## config.mk

```make
export PLATFORM = asap7
export DESIGN_NAME = note_sequencer
export DESIGN_NICKNAME = d
export VERILOG_FILES = /design/src/rtl/note_sequencer.sv
export SDC_FILE = /design/constraint.sdc
export NUM_CORES = 1
export LEC_CHECK = 0
export BUFFER_PORTS_ARGS = -buffer_cell BUFx4_ASAP7_75t_R
export CAP_MARGIN = 30
export CELL_PAD_IN_SITES_DETAIL_PLACEMENT = 1
export CELL_PAD_IN_SITES_GLOBAL_PLACEMENT = 1
export CORE_ASPECT_RATIO = 1.25
export CORE_UTILIZATION = 25
export CORNER = BC
export CTS_CLUSTER_SIZE = 20
export DETAILED_ROUTE_END_ITERATION = 10
export GPL_TIMING_DRIVEN = 0
export PLACE_DENSITY = 0.56
export SYNTH_ARGS = -nofsm -noshare
export SYNTH_HDL_FRONTEND = slang
export SYNTH_SLANG_ARGS = --single-unit
```

## constraint.sdc

```tcl
# times in ps, capacitances in fF
create_clock -name clk -period 740 [get_ports clk]
set_input_delay 111 -clock clk [delete_from_list [all_inputs] [get_ports clk]]
set_output_delay 111 -clock clk [all_outputs]
set_load 0.5 [all_outputs]
```

## src/rtl/note_sequencer.sv

```systemverilog
`default_nettype none
// ============================================================================
//  Module      : note_sequencer
//  Description : Memory-mapped note sequencer for the square-wave audio unit.
//                Software pushes {dur, half-period} words into a FIFO. Each
//                note's half-period is written to the audio unit, held for
//                dur ticks of TICK_DIV clocks, and the unit is silenced when
//                the queue drains or playback is aborted.
//  Ports       : clk, rst_n (async, active-low)
//                addr/wdata/wenable : peripheral bus write port
//                rdata              : combinational read data (NOTE/CTRL/REMAIN)
//                aud_wdata/aud_wenable : registered write port to audio unit
//                irq                : queue-drained interrupt (NOTE_SEQ_IRQ_EN)
//  Options     : `define NOTE_SEQ_IRQ_EN to build the irq port and irq_en bit.
//  Revision    : 1.0  initial release
// ============================================================================
module note_sequencer #(
    parameter int DEPTH    = 8,
    parameter int TICK_DIV = 50000
) (
    input  logic        clk,
    input  logic        rst_n,
    input  logic [1:0]  addr,
    input  logic [31:0] wdata,
    input  logic        wenable,
    output logic [31:0] rdata,
    output logic [31:0] aud_wdata,
    output logic        aud_wenable
`ifdef NOTE_SEQ_IRQ_EN
    ,
    output logic        irq
`endif
);

    localparam int AW = $clog2(DEPTH);
    localparam int PW = $clog2(TICK_DIV);

    localparam logic [AW:0]   c_DEPTH_CNT = (AW+1)'(DEPTH);
    localparam logic [AW:0]   c_CNT_ONE   = (AW+1)'(1);
    localparam logic [AW-1:0] c_PTR_ONE   = AW'(1);
    localparam logic [PW-1:0] c_PRE_ONE   = PW'(1);
    localparam logic [PW-1:0] c_TICK_LAST = PW'(TICK_DIV - 1);
    // PLAY is one cycle shorter than dur*TICK_DIV because the LOAD cycle
    // completes the period, so the last PLAY cycle is one before the wrap.
    localparam logic [PW-1:0] c_TICK_PEN  = PW'(TICK_DIV - 2);

    typedef enum logic [1:0] {
        S_IDLE    = 2'd0,
        S_LOAD    = 2'd1,
        S_PLAY    = 2'd2,
        S_SILENCE = 2'd3
    } state_t;

    state_t         state_q, state_d;
    logic [31:0]    mem_q [DEPTH];
    logic [AW-1:0]  wr_ptr_q, rd_ptr_q;
    logic [AW:0]    count_q, count_d;
    logic           en_q;
    logic           ovf_q;
    logic [11:0]    remain_q, remain_d;
    logic [PW-1:0]  presc_q, presc_d;
    logic [31:0]    aud_wdata_q, aud_wdata_d;
    logic           aud_wenable_q, aud_wenable_d;

    logic           w_note_wr, w_ctrl_wr, w_flush, w_en_clr, w_abort;
    logic           w_empty, w_full, w_pop, w_push;
    logic           w_tick_wrap, w_note_end, w_irq_en;
    logic [31:0]    w_head;
    logic [11:0]    w_head_dur;

    assign w_note_wr   = wenable && (addr == 2'd0);
    assign w_ctrl_wr   = wenable && (addr == 2'd1);
    assign w_flush     = w_ctrl_wr && wdata[1];
    assign w_en_clr    = w_ctrl_wr && !wdata[0];
    assign w_abort     = w_flush || w_en_clr;
    assign w_empty     = (count_q == '0);
    assign w_full      = (count_q == c_DEPTH_CNT);
    // A pop frees a slot in the same cycle, so a push while full still lands.
    assign w_push      = w_note_wr && (!w_full || w_pop);
    assign w_head      = mem_q[rd_ptr_q];
    assign w_head_dur  = w_head[31:20];
    assign w_tick_wrap = (presc_q == c_TICK_LAST);
    assign w_note_end  = (remain_q == 12'd1) && (presc_q == c_TICK_PEN);

    // ------------------------------------------------------------------
    // Sequencer FSM: next state, timers and audio write
    // ------------------------------------------------------------------
    always_comb begin
        state_d       = state_q;
        remain_d      = remain_q;
        presc_d       = presc_q;
        aud_wdata_d   = aud_wdata_q;
        aud_wenable_d = 1'b0;
        w_pop         = 1'b0;
        case (state_q)
            S_IDLE: begin
                remain_d = 12'd0;
                presc_d  = '0;
                // A CTRL write landing in this cycle (disable or flush)
                // must not start a note with stale enable state.
                if (en_q && !w_empty && !w_abort) begin
                    state_d = S_LOAD;
                end
            end
            S_LOAD: begin
                w_pop         = !w_empty;
                aud_wdata_d   = {12'd0, w_head[19:0]};
                aud_wenable_d = 1'b1;
                remain_d      = (w_head_dur == 12'd0) ? 12'd1 : w_head_dur;
                presc_d       = '0;
                state_d       = S_PLAY;
                if (w_abort) begin
                    remain_d = 12'd0;
                    state_d  = S_SILENCE;
                end
            end
            S_PLAY: begin
                if (w_abort) begin
                    remain_d = 12'd0;
                    presc_d  = '0;
                    state_d  = S_SILENCE;
                end else if (w_note_end) begin
                    remain_d = 12'd0;
                    presc_d  = '0;
                    state_d  = (en_q && !w_empty) ? S_LOAD : S_SILENCE;
                end else if (w_tick_wrap) begin
                    presc_d  = '0;
                    remain_d = remain_q - 12'd1;
                end else begin
                    presc_d  = presc_q + c_PRE_ONE;
                end
            end
            S_SILENCE: begin
                remain_d      = 12'd0;
                presc_d       = '0;
                aud_wdata_d   = 32'd0;
                aud_wenable_d = 1'b1;
                state_d       = w_flush ? S_SILENCE : S_IDLE;
            end
            default: begin
                state_d = S_IDLE;
            end
        endcase
    end

    always_ff @(posedge clk or negedge rst_n) begin
        if (!rst_n) begin
            state_q       <= S_IDLE;
            remain_q      <= 12'd0;
            presc_q       <= '0;
            aud_wdata_q   <= 32'd0;
            aud_wenable_q <= 1'b0;
        end else begin
            state_q       <= state_d;
            remain_q      <= remain_d;
            presc_q       <= presc_d;
            aud_wdata_q   <= aud_wdata_d;
            aud_wenable_q <= aud_wenable_d;
        end
    end

    // ------------------------------------------------------------------
    // Note FIFO
    // ------------------------------------------------------------------
    always_comb begin
        count_d = count_q;
        if (w_push && !w_pop) begin
            count_d = count_q + c_CNT_ONE;
        end else if (!w_push && w_pop) begin
            count_d = count_q - c_CNT_ONE;
        end
    end

    always_ff @(posedge clk or negedge rst_n) begin
        if (!rst_n) begin
            wr_ptr_q <= '0;
            rd_ptr_q <= '0;
            count_q  <= '0;
            ovf_q    <= 1'b0;
        end else if (w_flush) begin
            wr_ptr_q <= '0;
            rd_ptr_q <= '0;
            count_q  <= '0;
            ovf_q    <= 1'b0;
        end else begin
            if (w_push) begin
                wr_ptr_q <= wr_ptr_q + c_PTR_ONE;
            end
            if (w_pop) begin
                rd_ptr_q <= rd_ptr_q + c_PTR_ONE;
            end
            count_q <= count_d;
            if (w_note_wr && !w_push) begin
                ovf_q <= 1'b1;
            end
        end
    end

    always_ff @(posedge clk) begin
        if (w_push) begin
            mem_q[wr_ptr_q] <= wdata;
        end
    end

    // ------------------------------------------------------------------
    // Control register and optional interrupt
    // ------------------------------------------------------------------
    always_ff @(posedge clk or negedge rst_n) begin
        if (!rst_n) begin
            en_q <= 1'b0;
        end else if (w_ctrl_wr) begin
            en_q <= wdata[0];
        end
    end

`ifdef NOTE_SEQ_IRQ_EN
    logic irq_en_q;
    logic irq_q;

    always_ff @(posedge clk or negedge rst_n) begin
        if (!rst_n) begin
            irq_en_q <= 1'b0;
            irq_q    <= 1'b0;
        end else begin
            if (w_ctrl_wr) begin
                irq_en_q <= wdata[2];
            end
            irq_q <= irq_en_q && (state_q == S_IDLE) && w_empty;
        end
    end

    assign w_irq_en = irq_en_q;
    assign irq      = irq_q;
`else
    assign w_irq_en = 1'b0;
`endif

    // ------------------------------------------------------------------
    // Read mux and outputs
    // ------------------------------------------------------------------
    always_comb begin
        rdata = 32'd0;
        case (addr)
            2'd1: begin
                rdata[0]    = en_q;
                rdata[1]    = (state_q != S_IDLE);
                rdata[2]    = w_empty;
                rdata[3]    = w_full;
                rdata[4]    = ovf_q;
                rdata[5]    = w_irq_en;
                rdata[15:8] = 8'(count_q);
            end
            2'd2: begin
                rdata[11:0] = remain_q;
            end
            default: begin
                rdata = 32'd0;
            end
        endcase
    end

    assign aud_wdata   = aud_wdata_q;
    assign aud_wenable = aud_wenable_q;

endmodule
`default_nettype wire
```

# Word level (Yosys, flattened, before mapping)
# Memories as Yosys holds them, arrays and structs flattened.
# Index checks and enable logic that the tools add are counted.
# W data, S select, Z words.
[word_totals]
reg_bits = 75
ram_bits = 256
output_inout_bits = 65
n_memories = 1
[memory_table]
columns = ["name", "depth", "width", "rd", "rd_clocked_by_memory_dff", "wr", "line", "text"]
rows = [
  ["mem_q", 8, 32, 1, 0, 1, "55", "logic [31:0] mem_q [DEPTH];"],
]
[op_classes]
n_addsub = 6
n_eq_ne = 12
n_mux = 34
n_reduce_logical = 33
[op_table]
columns = ["operator", "n"]
rows = [
  ["$pmux W32 S2", 1],
  ["$mux W12", 5],
  ["$mux W16", 3],
  ["$pmux W12 S3", 1],
  ["$eq A16 B16 Y1 const B", 2],
  ["$pmux W16 S2", 1],
  ["$add A16 B1 Y16 const B", 1],
  ["$eq A12 B1 Y1 const B", 1],
  ["$logic_not A12 Y1", 1],
  ["$mux W2", 6],
  ["$mux W3", 4],
  ["$mux W4", 3],
  ["$pmux W6 S2", 1],
  ["$sub A12 B1 Y12 const B", 1],
  ["$logic_and A1 B1 Y1", 11],
  ["$reduce_bool A2 Y1", 5],
  ["$pmux W2 S4", 1],
  ["$pmux W4 S2", 1],
  ["$mux W1", 7],
  ["$add A3 B1 Y3 const B", 2],
  ["$eq A2 B2 Y1 const B", 3],
  ["$logic_not A1 Y1", 6],
  ["$add A4 B1 Y4 const B", 1],
  ["$eq A2 B1 Y1 const B", 2],
  ["12 further kinds", 15],
]

# Depth between registers and ports, before layout
# Gate-level depths: netlist of run 1.
[logic_depth]
ltp_word = 10
depth_mapped = 11
depth_no_buf = 9

# Least setup slack after synthesis of run 1
# Ideal clock, no wire load.
[synth_timing]
path_type = "input port to flip-flop"
startpoint = "in wenable"
endpoint = "reg count_q[2]"
setup_time_ps = 14.7
t_arrival_ps = 287.1
setup_slack_ps = 438.2
stages = 10
n_path_buf = 1
cell_sequence = "INVx1 -> OR3x1 -> NOR2x1 -> OA21x2 -> BUFx2 -> FAx1 -> NOR2x1 -> AO21x1 -> XNOR2x2 -> AND2x2"
[synth_via]
elab_chain_len = 5
elab_cells_between_ends = 10
cone_classes = "2 x mux; 8 x reduce/logical"
[synth_rtl]
columns = ["element", "line", "text"]
rows = [
  ["start, declared", "25", "input logic wenable,"],
  ["$logic_and A1 B1 Y1", "71", "assign w_note_wr = wenable && (addr == 2'd0);"],
  ["$logic_and A1 B1 Y1", "79", "assign w_push = w_note_wr && (!w_full || w_pop);"],
  ["$logic_and A1 B1 Y1 or $logic_not A1 Y1 (tied branches)", "167, 169", ""],
  ["$mux W4 or $logic_and A1 B1 Y1 (tied branches)", "167, 169", ""],
  ["$mux W4 or $reduce_bool A3 Y1 (tied branches)", "n/a", ""],
  ["end signal, assigned", "192", "count_q <= count_d;"],
  ["end, declared", "57", "logic [AW:0] count_q, count_d;"],
]
# Parallel ways exist; a longest one is shown, timed or not.
# A chain may end at the register's enable or synchronous reset.

# Final worst setup path of run 1
[layout_timing]
startpoint = "reg count_q[0]"
endpoint = "out rdata[3]"
[layout_via]
elab_chain_len = 2
[layout_rtl]
columns = ["element", "line", "text"]
rows = [
  ["$eq A4 B4 Y1", "77", "assign w_full = (count_q == c_DEPTH_CNT);"],
  ["$pmux W6 S2", "243", "case (addr)"],
  ["end, declared", "26", "output logic [31:0] rdata,"],
]
# Every way passes these cells.

==> results of run 1 <==
flip-flops by register name (all words and copies together), names as in the netlist:
| signal | flops |
|---|---|
| remain_q | 12 |
| rd_ptr_q | 3 |
| aud_wenable | 1 |
| presc_q | 16 |
| wr_ptr_q | 3 |
| count_q | 4 |
| mem_q | 256 |
| en_q | 1 |
| aud_wdata | 20 |
| state_q | 2 |
| ovf_q | 1 |
through the flow:
step / std cells / utilization [%] / power, mW / instance area [µm²] / hold WS [ps]
after global routing: 2186 / 28.5 / 3.45 / 245 / 43.7
after global placement: 2150 / 27.6 / 2.82 / 237 / 41.6
after floorplan: 1779 / - / 2.59 / 221 / 39.9
after CTS: 2186 / 28.5 / 3.35 / 245 / 42.4
after detailed placement: 2150 / 27.6 / 2.84 / 237 / 42.2
final: 2186 / 28.5 / 3.34 / 245 / 42.3
report_power, final:
part	internal [mW]	total, mW	leakage, nW	switching (mW)
registers	1.17	1.41	44.0	0.240
logic	0.749	1.40	88.0	0.656
clock network	0.271	0.520	7.34	0.248
total	2.19	3.34	139	1.14
critical path: stages (launching register included):
cell	delay, ps
DFFASRHQNx1	65
AND3x1	39
INVx1	13
OR3x1	25
OAI21x1	6
BUFx4	20
cell type report:
cell class / instances / area share, %
multi-input combinational: 1051 / 40.9
sequential: 319 / 40.2
buffer: 149 / 4.46
tap: 303 / 3.61
clock buffer: 34 / 2.98
inverter: 165 / 2.95
timing repair buffer: 68 / 2.83
tie: 95 / 1.70
clock inverter: 2 / 0.309
worst min-delay path by stage:
stage / from / end / slack, ps / cells after the start
after floorplan: ovf_q / ovf_q / 40 / 1
after global placement: ovf_q / ovf_q / 42 / 1
after detailed placement: ovf_q / ovf_q / 42 / 1
after CTS: ovf_q / ovf_q / 42 / 1
after global routing: ovf_q / ovf_q / 44 / 1
final: ovf_q / ovf_q / 42 / 1
metal layers:
metal,track usage [%],vias to the layer above,routed length (µm)
M1,-,5842,-
M2,16.8,9009,2500
M3,16.3,536,3230
M4,1.26,89,349
M5,1.28,0,129
M6,0,0,0
M7,0,-,0
placed cells by master, fill, tap and decap left out, types with 15 or more instances in the layout:
cell type and instances:
NOR2x1 268, AO21x1 262, DFFHQNx1 256, INVx1 164, BUFx2 155, NAND2x1 153
OA211x2 125, BUFx4 68, DFFASRHQNx1 63, TIEHIx1 63, OR3x1 56, TIELOx1 32
AO32x1 29, AND3x1 26, AND2x2 24, BUFx16f 17, OR4x1 15
logic make-up after synthesis:
family | count (synthesis) | share of synthesized area [%]
other | 2 | 0.0403
adders and majority gates | 1 | 0.0940
buffers and inverters | 314 | 8.37
xor gates and xnor gates | 13 | 0.960
AOI/OAI and AO/OA | 457 | 21.2
and+or+nand+nor | 580 | 23.9
DFF | 319 | 45.4
==> metrics, run 1 <==
CP Class=flip-flop to output pin; worst min path class=flip-flop to flip-flop; Nets=1907; worst reg2reg path depth=10; HPWL after DPL=4260 µm; Place WS=between 300 and 400 ps; multi-input logic area=approximately 100 µm²; Post-Route Setup TNS=0 ps; row count=between 100 and 150; Final Cycle Share=47.4%; total number of vias=~15000; Reg2Reg Capture Point=count_q[2]; DRT antenna net count=0; total grt overflow=0; number of synthesized register bits=between 300 and 400; GRT Resource Usage Total=7.39%; drt total wl=~6200 µm; Gate Count Post-Synth=approximately 1700; first-pass GRT wire length=9050 µm; drt pass-1 iters=4; boundary pin count=102; final setup vio count=0; residual DRC count=0; gpl congestion=around 0.56; vias in the first global route=between 10000 and 15000; Core Region=~860 µm²; TritonCTS Buffers=20; CTS tree=built; root buf cell=BUFx8; Power per Cell Area=13600 nW/µm²; Post-CTS Setup Inserts=0; DIE WIDTH=around 28 µm; Worst-Margin Slew=166 ps; asr flop ratio synth=between 15 and 20%; worst r2r src=count_q[0]; CP Launch Point=count_q[0]; Die ar.=a little under 1000 µm²; Vert. Die Dim=about 35 µm; routed wire length per instance=between 2 and 3 µm; CTS Hold Buffers Added=0; yosys warns=1; critical path arrival=approximately 240 ps; sequential share of the synthesized area=around 45%; CP Launch Type=flip-flop; P&R area growth vs syn=12.9%; worst setup path end=rdata[3]; area leader, netlist=DFFHQNx1; Main synth FF type=DFFHQNx1; CP Data Required Time=~630 ps; share of cells above drive strength 1=about a quarter; Max-Cap Viols=0; FF+latch area=~99 µm²; Synth top area share=34.4%; CP endpoint kind=output pin; worst skew pair latency=between 70 and 80 ps; pin count of the biggest net entering global routing=64; main area contributors after synthesis=DFFHQNx1 34%, DFFASRHQNx1 11%, NOR2x1 11%; # port buffers=a little under 70; Netlist Area Pre-Place=roughly 220 µm²; Slew HR=48.2%; FF-to-FF setup slack=~440 ps; Netlist cell types=41; Setup Skew=~8.3 ps; most common cell in the synthesized netlist=NOR2x1; unrepaired setup endpoints after global routing=false; clock slew at reported path FFs=~13 ps; Via density=7.08; minimum clock period=351 ps; DRT iter0 DRCs=between 300 and 400; Ant. Diodes=0; Worst VDD drop=approximately 2.5 mV; max-slew violations=0; number of clock sinks=~320; syn_area_per_cell=0.129 µm²; Post-synth top cells=268 x NOR2x1, 262 x AO21x1, 256 x DFFHQNx1; H-tree depth=1; Max Buffers Root-to-Sink=3; final setup margin=between 300 and 400 ps; status=complete, no violations; Filler Cell Count=4645; Initial Utilization=between 20% and 30%; Max Freq=~2800 MHz; final number of hold-violating endpoints=0; leak pwr=between 100 and 150 nW; Resized cells post-CTS=0; crit-path max FO=6
(Power assumes the default switching activity.)
==> run 2, diff against run 1 <==
- PLACE_DENSITY: 0.56 -> 0.57
- clock period: 740 -> 284 ps (I/O delays scaled with it)
==> run 2 against run 1 <==
  * The run now ends with negative hold slack unresolved
  * Final cell count grew 2.1%
  * Routed wire length shrank 0.89%
  * Highest routed layer unchanged
  * Largest power group is now combinational logic
  * Largest cell class unchanged
  * Register-to-register slack lost 430 ps
==> metrics, run 2 (synthesis results as in run 1) <==
P&R area growth vs syn=14.4%; CP endpoint kind=flip-flop; Top delay family on crit path=simple AND/OR/NAND/NOR gates; status=finished, violations left; Setup Skew=between 7 and 8 ps; Core Region=around 860 µm²; vias in the first global route=between 10000 and 15000; pin count of the biggest net entering global routing=61; Power per Cell Area=~35000 nW/µm²; max reg flops=around 260; Worst VDD drop=around 8.4 mV; CTS tree=built; final setup margin=a little under 6 ps; worst skew pair latency=around 71 ps; violated checks=negative hold slack; most used cell, CP=OR3x2; clock power share=15.2%; first-pass GRT wire length=slightly below 9000 µm; switching share of power=34.2%; Max-Cap Viols=0; unrepaired setup endpoints after global routing=false; root buf cell=BUFx8; clock slew at reported path FFs=15 ps; Ant. Diodes=0; number of clock sinks=between 300 and 400; boundary pin count=102; Nets=roughly 2000; Cell Chain, Critical Path=OR5x1 > OR5x1 > OR3x2 > OR3x2 > OR3x2 > XOR2x2 > AND2x4; Largest Register=mem_q; most common cell after layout, fill and taps aside=NOR2x1; total grt overflow=0; CP Launch Type=flip-flop; DRT iter0 DRCs=about 270; gpl congestion=~0.55; drt total wl=slightly above 6000 µm; DIE WIDTH=28.4 µm; critical path arrival=333 ps; Pint=around 5.7 mW; Final Cycle Share=97.9%; final number of hold-violating endpoints=4; Hold Worst Slack=-1.91 ps; total number of vias=between 15000 and 20000; CP Class=flip-flop to flip-flop; share of cells above drive strength 1=25.8%; Place WS=-10.5 ps; fin util=between 20% and 30%; Max Freq=between 3000 and 4000 MHz; # port buffers=68; TritonCTS Buffers=20; HPWL after DPL=4210 µm; critical path's largest stage delay=roughly 48 ps; routed wire length per instance=about 2.8 µm; leak pwr=about 140 nW; Worst-Margin Slew=roughly 200 ps; Filler Cell Count=~4600; Slew HR=37.7%; Net Switching=between 2 and 3 mW; Vert. Die Dim=34.9 µm; Die ar.=around 990 µm²; combinational fraction of design power=a little over two fifths; H-tree depth=1; GRT Resource Usage Total=under 10%; worst min path class=input port to async pin; drt pass-1 iters=4; row count=121; Max Buffers Root-to-Sink=3; Via density=between 6 and 7; final setup vio count=0; max-slew violations=0; DRT antenna net count=0; crit-path max FO=4; Initial Utilization=between 20% and 30%; CP Data Required Time=between 300 and 400 ps; minimum clock period=278 ps; most frequent cells in the layout=268 x NOR2x1, 262 x AO21x1, 256 x DFFHQNx1; total chip power=8.71 mW; sequential power share=a little over two fifths; Worst Path Buf+Inv=0; Critical-path top delay cell=DFFASRHQNx1; residual DRC count=0
## run 2: per-stage QoR
stage                     std cells  TNS [ps]  instance area (µm²)
after CTS                      2228         0                  248
after global routing           2232         0                  248
after global placement         2150      -135                  237
final                          2232         0                  248
after floorplan                1779         0                  221
after detailed placement       2150      -229                  237
## run 2: worst paths after layout
path | startpoint | cells past startpoint | end | slack, ps
worst max-delay path | presc_q[2] | 7 | presc_q[15] | 6
worst min-delay path | rst_n | 2 | remain_q[2] | -2
worst max register to register | presc_q[2] | 7 | presc_q[15] | 6
worst min register to register | ovf_q | 1 | ovf_q | 42
max in group asynchronous | rst_n | 2 | aud_wdata[10] | 225
min in group clk | wdata[17] | 3 | mem_q[0][17] | 6
## run 2: power by group through the flow
stage	logic (mW)	registers [mW]	clock network, mW
after CTS	3.72	3.68	1.34
final	3.72	3.67	1.32
after detailed placement	3.65	3.74	0
after floorplan	3.06	3.68	0
after global placement	3.62	3.74	0
after global routing	3.91	3.71	1.38
## run 2: what timing repair did
item                                    4_1_cts  5_1_grt
gates resized for setup                       1        5
endpoints found under the hold margin       258        0
hold buffers                                 33        0
setup buffers                                11        4
endpoints found under the setup margin      121      142
pin swaps                                     0        1
## run 2: layout make-up
cell class / count / area, µm² / share of cell area [%]
well taps: 303 / 8.84 / 3.56
plain buffers: 149 / 11.0 / 4.43
inverters: 165 / 7.25 / 2.92
repair buffers: 116 / 10.7 / 4.29
clock buffers: 29 / 6.84 / 2.75
clock inverters: 5 / 0.714 / 0.288
flip-flops and latches: 319 / 98.5 / 39.7
tie cells: 95 / 4.16 / 1.67
multi-input cells: 1051 / 100 / 40.4
## run 2: metal layers
| layer | routed length (µm) | vias up | share of wire (%) | GRT usage [%] |
|---|---|---|---|---|
| M3 | 3160 | 577 | 51 | 16.1 |
| M5 | 93 | 0 | 1.5 | 1.01 |
| M7 | 0 | - | 0 | 0 |
| M6 | 0 | 0 | 0 | 0 |
| M4 | 355 | 73 | 5.8 | 1.23 |
| M2 | 2550 | 9023 | 41 | 16.8 |
| M1 | - | 5936 | - | - |
==> run 3, diff against run 2 <==
- HOLD_SLACK_MARGIN: unset -> 15.0
==> run 3 against run 2 <==
  * The run now ends clean
  * Die area did not move
  * Worst hold slack improved by 19 ps
  * Sequential share of layout area fell by 0.38 points
  * Setup slack got worse by 1.1 ps
  * Combinational power barely moved
  * Flip-flop and latch count did not move
  * Count of clock-buffer cells in the layout did not move
  * First-iteration DRC count rose by 5.1%
  * Clock power barely moved
  * Clock skew rose by 0.69 ps
  * Via count rose by 1.0%
  * Register-to-register slack barely moved
==> metrics, run 3 (synthesis results as in run 1) <==
most frequent cells in the layout=268 x NOR2x1, 262 x AO21x1, 256 x DFFHQNx1; worst r2r src=presc_q[2]; Filler Cell Count=roughly 4700; Top delay family on crit path=simple AND/OR/NAND/NOR gates; Worst Path Buf+Inv=0; worst reg2reg path depth=7; Die ar.=991 µm²; residual DRC count=0; Cell Chain, Critical Path=OR5x1 > OR5x1 > OR3x2 > OR3x2 > OR3x2 > XOR2x2 > AND2x4; Core Region=between 800 and 900 µm²; Hold Worst Slack=17.0 ps; HPWL after DPL=~4200 µm; Initial Utilization=around a quarter; CP endpoint kind=flip-flop; Worst-Margin Slew=around 160 ps; drt total wl=6210 µm; worst skew pair latency=between 70 and 80 ps; Setup Skew=a little over 8 ps; FF-to-FF setup slack=approximately 4.7 ps; Net Switching=2.98 mW; Worst VDD drop=8.36 mV; Reg2Reg Capture Point=presc_q[15]; combinational fraction of design power=between 40% and 50%; DRT iter0 DRCs=about 290; vias in the first global route=14900; H-tree depth=1; final setup vio count=0; Max-Cap Viols=0; Nets=roughly 2000; minimum clock period=279 ps; Slew HR=around 49%; CP Launch Type=flip-flop; routed wire length per instance=between 2 and 3 µm; Final Cycle Share=a little over nine tenths; TritonCTS Buffers=20; Via density=just under 7; GRT Resource Usage Total=under 10%; worst setup path end=presc_q[15]; gpl congestion=around 0.55; crit-path max FO=4; Max Buffers Root-to-Sink=3; boundary pin count=around 100; final number of hold-violating endpoints=0; CTS tree=built; most used cell, CP=OR3x2; CP Launch Point=presc_q[2]; Post-Route Setup TNS=0 ps; total grt overflow=0; critical path arrival=334 ps; Power per Cell Area=34800 nW/µm²; Max Freq=3580 MHz; P&R area growth vs syn=15.5%; Pint=around 5.7 mW; Critical-path top delay cell=DFFASRHQNx1; sequential power share=42.1%; CP Data Required Time=between 300 and 400 ps; Crit path depth=7; switching share of power=34.2%; total number of vias=15800; row count=roughly 120; Largest Register=mem_q; unrepaired setup endpoints after global routing=false; DIE WIDTH=around 28 µm; total chip power=just under 9 mW; leak pwr=about 140 nW; drt pass-1 iters=4; DRT antenna net count=0; CP Class=flip-flop to flip-flop; Vert. Die Dim=34.9 µm; most common cell after layout, fill and taps aside=NOR2x1; clock slew at reported path FFs=~16 ps; max reg flops=between 200 and 300; # port buffers=between 60 and 70; worst min path class=input port to async pin; max-slew violations=0; root buf cell=BUFx8; share of cells above drive strength 1=~27%; Ant. Diodes=0; status=complete, no violations; clock power share=about 15%; number of clock sinks=between 300 and 400; critical path's largest stage delay=about 48 ps; pin count of the biggest net entering global routing=between 50 and 60; first-pass GRT wire length=about 9000 µm
[run 3: metrics by stage]
stage / setup WS [ps] / instance area (µm²) / std cells / util (%)
6_report: 4.74 / 251 / 2265 / 29.2
5_1_grt: 1.00 / 251 / 2265 / 29.2
4_1_cts: 0.469 / 250 / 2261 / 29.1
3_5_place_dp: -10.5 / 237 / 2150 / 27.6
3_3_place_gp: -8.75 / 237 / 2150 / 27.6
2_1_floorplan: 8.97 / 221 / 1779 / -
[run 3: routing by layer]
layer / routed length, µm / track usage, % / vias to the layer above
M3: 3200 / 16.2 / 588
M7: 0 / 0 / -
M4: 366 / 1.25 / 70
M5: 89 / 1.01 / 0
M1: - / - / 6002
M2: 2550 / 17.0 / 9112
M6: 0 / 0 / 0
[run 3: timing repair]
action                                 4_1_cts  5_1_grt
setup endpoints to repair                  121      142
pin swaps                                    0        1
endpoints found under the hold margin      312        0
gates resized for setup                      1        5
hold buffers                                66        0
setup buffers                               11        4
[run 3: area by class of cell]
| cell class | count | area, µm² | area share (%) |
|---|---|---|---|
| buffer | 149 | 11.0 | 4.38 |
| multi-input combinational | 1051 | 100 | 40.0 |
| tie | 95 | 4.16 | 1.66 |
| sequential | 319 | 98.5 | 39.3 |
| inverter | 165 | 7.25 | 2.89 |
| clock inverter | 5 | 0.714 | 0.285 |
| timing repair buffer | 149 | 13.1 | 5.21 |
| clock buffer | 29 | 6.84 | 2.73 |
| tap | 303 | 8.84 | 3.52 |
[run 3: power groups by stage]
| stage | sequential [mW] | clock (mW) | combinational [mW] |
|---|---|---|---|
| floorplan | 3.68 | 0 | 3.06 |
| global placement | 3.74 | 0 | 3.62 |
| detailed placement | 3.74 | 0 | 3.65 |
| CTS | 3.68 | 1.34 | 3.73 |
| global route | 3.71 | 1.38 | 3.92 |
| finish | 3.67 | 1.32 | 3.73 |
[run 3: worst register-to-register path, stage by stage (launching register included)]
cell and delay [ps]:
DFFASRHQNx1 48, OR5x1 40, OR5x1 44, OR3x2 33, OR3x2 31, OR3x2 28, XOR2x2 26, AND2x4 13
[run 3: worst min-delay path by stage]
stage / from / to / slack, ps / cells past startpoint
5_1_grt: wdata[18] / mem_q[2][18] / 20 / 4
4_1_cts: wdata[24] / mem_q[7][24] / 16 / 4
2_1_floorplan: rst_n / aud_wdata[0] / 26 / 0
3_3_place_gp: ovf_q / ovf_q / 42 / 1
3_5_place_dp: ovf_q / ovf_q / 42 / 1
6_report: rst_n / remain_q[8] / 17 / 3
